### src/rtl/stream_pkg.sv
// stream_pkg: definitions shared by the stream multiplexer blocks.
//   MODE_FIXED / MODE_RR : encoding of the 'mode' input
//   ch_width()           : channel-index width for an N-channel block, at least 1
package stream_pkg;

    localparam logic MODE_FIXED = 1'b0;
    localparam logic MODE_RR    = 1'b1;

    // A single channel index bit is still needed when N = 2 (or below).
    function automatic int ch_width(input int n);
        return (n > 2) ? $clog2(n) : 1;
    endfunction

endpackage

### src/rtl/rr_arbiter.sv
// rr_arbiter: purely combinational round-robin arbiter.
//   req   [N]  : request vector
//   ptr   [CW] : index of the most recent winner; the search starts at ptr+1
//   grant [N]  : one-hot grant of the first requester at or after ptr+1 in
//                ascending order, wrapping N-1 -> 0; all zero if nobody requests
module rr_arbiter
    import stream_pkg::*;
#(
    parameter  int N  = 4,
    localparam int CW = ch_width(N)
) (
    input  logic [N-1:0]  req,
    input  logic [CW-1:0] ptr,
    output logic [N-1:0]  grant
);

    // One extra bit so ptr + step (at most 2N-1) never overflows before the wrap.
    localparam int IW = CW + 1;

    always_comb begin
        logic [IW-1:0] idx;
        logic          found;
        // NOTE: every variable gets a value before any conditional code, so no
        // path through the block leaves one unassigned and no latch is inferred.
        grant = '0;
        found = 1'b0;
        idx   = '0;
        for (int s = 1; s <= N; s++) begin
            idx = {1'b0, ptr} + IW'(s);
            // Wrap by subtraction rather than by truncation so N need not be 2^k.
            if (idx >= IW'(N)) begin
                idx = idx - IW'(N);
            end
            if (!found && req[idx[CW-1:0]]) begin
                grant[idx[CW-1:0]] = 1'b1;
                found              = 1'b1;
            end
        end
    end

endmodule

### src/rtl/stream_mux_rr.sv
// stream_mux_rr: N-channel, W-bit stream multiplexer with a registered output.
// Arbitration is either fixed (channel 'sel') or round-robin, chosen by 'mode'.
//   clk, rst_n             : clock, asynchronous active-low reset
//   in_data  [N*W]         : channel i data in bits [i*W +: W]
//   in_valid [N]           : per-channel valid
//   in_ready [N]           : per-channel ready, at most one bit high
//   mode                   : MODE_FIXED or MODE_RR
//   sel      [CW]          : fixed-mode channel; values >= N select nothing
//   out_data [W], out_ch [CW], out_valid, out_ready : output stream
module stream_mux_rr
    import stream_pkg::*;
#(
    parameter  int N  = 4,
    parameter  int W  = 8,
    localparam int CW = ch_width(N)
) (
    input  logic              clk,
    input  logic              rst_n,
    input  logic [N*W-1:0]    in_data,
    input  logic [N-1:0]      in_valid,
    output logic [N-1:0]      in_ready,
    input  logic              mode,
    input  logic [CW-1:0]     sel,
    output logic [W-1:0]      out_data,
    output logic [CW-1:0]     out_ch,
    output logic              out_valid,
    input  logic              out_ready
);

    logic [CW-1:0] ptr;
    logic [N-1:0]  rr_grant;
    logic [N-1:0]  fixed_grant;
    logic [N-1:0]  grant;
    logic [CW-1:0] grant_idx;
    logic          load;
    logic          take;

    rr_arbiter #(.N(N)) u_arb (
        .req   (in_valid),
        .ptr   (ptr),
        .grant (rr_grant)
    );

    always_comb begin
        fixed_grant = '0;
        if (int'(sel) < N) begin
            fixed_grant[sel] = in_valid[sel];
        end
    end

    assign grant = (mode == MODE_RR) ? rr_grant : fixed_grant;

    // The output register can take a word when it is empty or being drained.
    assign load = ~out_valid | out_ready;

    // rst_n gates ready so no producer sees a handshake while reset is held.
    assign in_ready = grant & {N{load & rst_n}};
    assign take     = |in_ready;

    always_comb begin
        grant_idx = '0;
        for (int i = 0; i < N; i++) begin
            if (grant[i]) begin
                grant_idx = CW'(i);
            end
        end
    end

    always_ff @(posedge clk or negedge rst_n) begin
        if (!rst_n) begin
            out_data  <= '0;
            out_ch    <= '0;
            out_valid <= 1'b0;
            // Last winner = N-1 makes the first round-robin search start at 0.
            ptr       <= CW'(N - 1);
        end else begin
            // NOTE: non-blocking assignments here so every register samples the
            // pre-edge values, independent of statement order.
            if (take) begin
                out_data  <= in_data[int'(grant_idx)*W +: W];
                out_ch    <= grant_idx;
                out_valid <= 1'b1;
                ptr       <= grant_idx;
            end else if (out_ready) begin
                out_valid <= 1'b0;
            end
        end
    end

endmodule

### config.mk
export PLATFORM = asap7
export DESIGN_NAME = stream_mux_rr
export DESIGN_NICKNAME = d
export VERILOG_FILES = /design/src/rtl/stream_pkg.sv /design/src/rtl/rr_arbiter.sv /design/src/rtl/stream_mux_rr.sv
export SDC_FILE = /design/constraint.sdc
export NUM_CORES = 1
export LEC_CHECK = 0
export ABC_AREA = 1
export BUFFER_PORTS_ARGS = -buffer_cell BUFx2_ASAP7_75t_R
export CORE_ASPECT_RATIO = 1.5
export CORE_MARGIN = 1.2
export CORE_UTILIZATION = 40
export CORNER = WC
export CTS_CLUSTER_DIAMETER = 15
export CTS_CLUSTER_SIZE = 28
export DETAILED_ROUTE_END_ITERATION = 8
export GPL_TIMING_DRIVEN = 0
export HOLD_SLACK_MARGIN = 10.0
export PLACE_DENSITY = 0.77
export SYNTH_ARGS = -nofsm -noshare
export SYNTH_HDL_FRONTEND = slang
export SYNTH_SLANG_ARGS = --single-unit
export TNS_END_PERCENT = 20
### constraint.sdc
# times in ps, capacitances in fF
create_clock -name clk -period 770 [get_ports clk]
set_clock_uncertainty 15 [all_clocks]
set_input_delay 77 -clock clk [delete_from_list [all_inputs] [get_ports clk]]
set_output_delay 77 -clock clk [all_outputs]
set_load 10 [all_outputs]
==> metrics.yaml, run 1 <==
first_global_vias: 1950
period_share_pct: 89.0
clock.fmax_mhz: 1460
top_usage_layer: "M3"
critPathKind: "reg2out"
layout_setup_ws_ps: 84.4
io_buffers: 56
layout_commonest_cell: "BUFx2"
routed_wirelength_um: 506
netlist_area_um2: 23.2
nets: 327
powerDensity_nw_per_um2: 6580
gp_congestion: 0.542
ir_drop_v: 0.00111
synth_cell_types: 23
grt_max_degree: 15
area_growth_pct: 30.0
dp_hpwl_um: 437
fill_cells: 325
r2r_start: "ptr[1]"
multi_input_area_um2: 15.0
die_y_um: 11.7
tritoncts: "built"
holdCritPathClass: "in2async"
cp.required_ps: 678
setup_tns_ps: 0
path_clk_slew_ps: 36
layout-drive-gt1-share_pct: 35.9
vias: 1951
clock_latency_ps: 60
drc_errors: 0
endpoint_kind: "output pin"
pre_cts_ws_ps: 135
finalWorstPathRequiredPeriod_ps: 686
ys_seq_area_share_pct: 21.2
grt_usage_pct: 6.37
cts.path.max_buffers: 2
p_leak_nw: 280
cts-root-buf: "BUFx2"
regArea_um2: 4.93
tightest_slew_ps: 106
die_w_um: 8.62
wl_per_cell_um: 1.45
cp_max_fo: 10
postSynthCellCount: 210
layout_common_cells: "BUFx2, INVx1, AOI21x1"
crit_start: "ptr[1]"
drtIter0Drc: 1
initial_utilization_pct: 42.3
outcome: "complete, no violations"
grt_first_pass_wirelength_um: 845
grt_remaining_overflow: 0
setup_violations: 0
cts_sinks: 13
hold_viol: 0
grtUsagem3_pct: 14.1
placementRows: 33
io_pins: 57
ys.warnings.count: 1
finalMaxSlewViolations: 0
htreeDepth: 1
grt_use_m4_pct: 1.59
drt-pass1-iter-count: 2
placedCellCount: 344
maxCapViolCount: 0
grt_setup_unrepaired: "no"
synth_area_per_cell_um2: 0.110
critical_path.startpoint_type: "flip-flop"
place_area_um2: 29.7
cts_inserted_buffers: 3
grtUsagem2_pct: 12.5
antenna-diode-count: 0
core_area_um2: 54.9
arrival_ps: 594
slew_headroom_pct: 66.9
synth_seq_cells: 13
postRouteAntennaNets: 0
fin_area_um2: 30.2
via_per_inst: 5.57
total_power_mw: 0.198
finalNonFillerCells: 350
die-area_um2: 101
[sequential cells by signal, indices dropped and copies added (netlist names)]
register / cells
ptr: 2
out_valid: 1
out_ch: 2
out_data: 8
[per-layer routing]
metal | vias up | wire, um
M5 | 0 | 27
M2 | 1005 | 166
M6 | 0 | 0
M7 | - | 0
M3 | 124 | 261
M1 | 796 | -
M4 | 26 | 50
[worst paths after layout]
| kind | slack [ps] | cells after the start | endpoint |
|---|---|---|---|
| max | 84 | 11 | in_ready[1] |
| min | 24 | 2 | out_data[7] |
| max reg2reg | 134 | 13 | out_data[3] |
| min reg2reg | 74 | 1 | out_valid |
| max in group asynchronous | 654 | 2 | ptr[1] |
| min in group clk | 33 | 3 | out_valid |
[critical path: stages, from the launching register on]
cell         delay, ps
DFFASRHQNx1         98
BUFx6f              45
NAND2x1             49
NOR2x1              31
NOR2x1              28
NAND2x2             22
NOR2x2              39
AND3x1              53
OAI21x1             25
BUFx2               54
NOR2x1              20
BUFx2               61
[cell type report]
cell class,count,share of cell area [%]
Multi-Input combinational cell,144,49.8
Sequential cell,13,16.3
Timing Repair Buffer,58,14.0
Inverter,44,6.52
Tap cell,66,6.38
Buffer,8,4.11
Tie cell,13,1.88
Clock buffer,4,0.967
[power breakdown]
| group | leakage [nW] | switching, mW | internal (mW) | total, mW |
|---|---|---|---|---|
| clock | 3.77 | 0.00482 | 0.00409 | 0.00892 |
| sequential | 33.2 | 0.00381 | 0.0282 | 0.0321 |
| combinational | 243 | 0.103 | 0.0541 | 0.157 |
| total | 280 | 0.112 | 0.0864 | 0.198 |
[Yosys cell counts]
master	n	area share (%)
NOR2x2	2	1.3
NOR3x1	2	1.4
NAND3x1	5	3.5
AO21x1	11	4.1
TIEHIx1	1	0.19
OR2x2	1	0.38
BUFx2	1	0.31
BUFx6f	3	1.9
BUFx4f	1	0.50
OAI21x1	21	11
OA21x2	2	0.88
DFFASRHQNx1	13	21
INVx1	41	7.7
INVx2	3	0.75
XOR2x2	1	0.69
AND3x1	13	4.9
BUFx12f	2	2.3
AOI21x1	31	16
NAND2x2	3	1.9
NOR2x1	14	5.3
AND2x2	20	7.5
BUFx3	1	0.38
NAND2x1	18	6.8
[metrics by stage]
stage,util (%),hold slack [ps]
after floorplan,-,19.2
after global placement,54.2,72.7
after detailed placement,54.2,74.9
after CTS,55.0,25.6
after global routing,55.0,25.1
final,55.0,24.2
[what timing repair did]
| item | 4_1_cts | 5_1_grt |
|---|---|---|
| hold endpoints to repair | 12 | 0 |
| setup buffers | 0 | 0 |
| gates resized for setup | 0 | 0 |
| hold buffers | 2 | 0 |
[kinds of logic after synthesis]
group / after synthesis / synth area share [%]
buffers and inverters: 52 / 13.8
AND/OR/NAND/NOR: 78 / 32.9
other: 1 / 0.189
flip-flops: 13 / 21.2
XOR/XNOR: 1 / 0.691
AO/OA/AOI/OAI: 65 / 31.2
Note: power is estimated with default switching activity, not from simulation.
==> run 2, diff against run 1 <==
GPL_TIMING_DRIVEN = unset   (was 0)
==> run 2 against run 1 <==
Compared with the run above: sequential share of layout area up 0.45 points; global-route usage down 0.063 points; non-clock buffer count fell by 3; sequential power barely moved; worst setup slack worse by 35 ps; routed wire length up 0.40%; critical path depth is the same; flip-flop and latch count unchanged; power decreased by 4.1%; clock-buffer cell count did not move; hold slack lost 0.19 ps; first-iteration DRC count rose to 18 times the previous value; highest routed layer unchanged.
==> metrics.yaml, run 2 (same netlist as run 1, synthesis figures left out) <==
outcome: "complete, no violations"
fin_area_um2: 29.3
drtIter0Drc: 18
wl_m2_um: 177
critical_path.startpoint_type: "flip-flop"
hold_viol: 0
layout_commonest_cell: "BUFx2"
cts-resized-gates: 0
finalWorstPathRequiredPeriod_ps: 720
period_share_pct: 93.6
slowest_delay_ps: 111
p_switching_mw: 0.110
wl_per_cell_um: 1.46
cts_sinks: 13
total_power_mw: 0.190
io_buffers: 56
clkPwrFrac_pct: 5.0
maxCapViolCount: 0
core_area_um2: 54.9
top_regs: "out_data: 8 flops, out_ch: 2 flops, ptr: 2 flops"
die_w_um: 8.62
largest_register_ff_count: 8
pwr-share-comb_pct: 78.1
cts.path.max_buffers: 2
grt_max_degree: 17
cp_cell_sequence: "BUFx2 > XOR2x2 > OAI21x1 > NAND2x2 > NOR2x1 > AOI21x1 > OAI21x1 > OAI21x1 > BUFx2 > NOR2x1 > BUFx2"
first_global_vias: 1845
finalMaxSlewViolations: 0
top_register: "out_data"
drc_errors: 0
tritoncts: "built"
htreeDepth: 1
slew_headroom_pct: 49.3
path_buf_inv: 3
cts_inserted_buffers: 3
pre_cts_ws_ps: 78.3
ir_drop_v: 0.00144
arrival_ps: 628
holdCritPathClass: "in2async"
layout_setup_ws_ps: 49.6
cp.required_ps: 678
layout-drive-gt1-share_pct: 35.2
clock_latency_ps: 62
finalNonFillerCells: 347
powerDensity_nw_per_um2: 6480
vias: 1921
cp_max_fo: 11
pwr-share-seq_pct: 17.0
path_clk_slew_ps: 39
slowest_stage: "DFFASRHQNx1"
swShare_pct: 57.9
cp_top_family: "buffers and inverters"
cts-root-buf: "BUFx2"
endpoint_kind: "output pin"
layout_common_cells: "BUFx2, INVx1, AOI21x1"
place_area_um2: 28.9
routed_wirelength_um: 508
clock.fmax_mhz: 1390
wl_m4_um: 37
setup_tns_ps: 0
drt-pass1-iter-count: 2
via_per_inst: 5.54
cts_post_setup_buffers_inserted: 0
internal_power_mw: 0.0798
grt_usage_pct: 6.31
gp_congestion: 0.548
antenna-diode-count: 0
nets: 324
route.m3.wl_um: 265
grt_setup_unrepaired: "no"
io_pins: 57
initial_utilization_pct: 42.3
placedCellCount: 341
postRouteAntennaNets: 0
p_leak_nw: 263
die_y_um: 11.7
die-area_um2: 101
critPathKind: "reg2out"
setup_violations: 0
area_growth_pct: 26.5
dp_hpwl_um: 446
tightest_slew_ps: 162
r2r_slack_ps: 79
grt_remaining_overflow: 0
grt_first_pass_wirelength_um: 824
placementRows: 33
## run 2: cell count changes in the layout (fill, tap and decap cells not counted), sizes merged
cell,before,now
BUF,70,67
## run 2: path summary, 6_finish.rpt
kind | from | to | cells past startpoint
max | ptr[1] | in_ready[3] | 11
min | rst_n | out_data[3] | 2
max reg2reg | ptr[0] | out_data[7] | 15
min reg2reg | out_valid | out_valid | 1
max in group asynchronous | rst_n | ptr[0] | 2
min in group clk | out_ready | out_valid | 3
## run 2: power groups by stage
stage	sequential, mW	clock [mW]	combinational (mW)
floorplan	0.0321	0	0.136
global placement	0.0328	0	0.148
detailed placement	0.0328	0	0.149
CTS	0.0324	0.00966	0.149
global route	0.0328	0.00999	0.155
finish	0.0323	0.00945	0.148
## run 2: metrics by stage
step / utilization (%) / hold slack [ps]
final: 53.5 / 24.0
after global routing: 53.5 / 25.3
after CTS: 53.5 / 24.9
after detailed placement: 52.7 / 74.7
after global placement: 52.7 / 72.2
after floorplan: - / 19.2
## run 2: repair_timing
action                     CTS  global route
setup endpoints to repair    0             0
hold buffers                 2             0
hold endpoints to repair    12             0
## run 2: cell type report
class                           count  area [um2]
Clock buffer                        4       0.292
Fill cell                         315        25.5
Inverter                           44        1.97
Multi-Input combinational cell    144        15.0
Sequential cell                    13        4.93
Tap cell                           66        1.92
Tie cell                           13       0.569
Timing Repair Buffer               63        4.65
## run 2: worst reg2reg max path, delay by kind of cell, from the launching register on
kind,cells,stage delay [ps]
AO/OA/AOI/OAI,5,109
AND/OR/NAND/NOR,7,278
flip-flops,1,91
buffers and inverters,3,171
## run 2: metal layers
metal | vias to the layer above | share of wire [%] | track usage [%]
M3 | 97 | 52 | 13.6
M1 | 790 | - | -
M6 | 0 | 0 | 0
M4 | 25 | 7.3 | 1.40
M7 | - | 0 | 0
M5 | 0 | 5.1 | 2.66
M2 | 1009 | 35 | 12.9
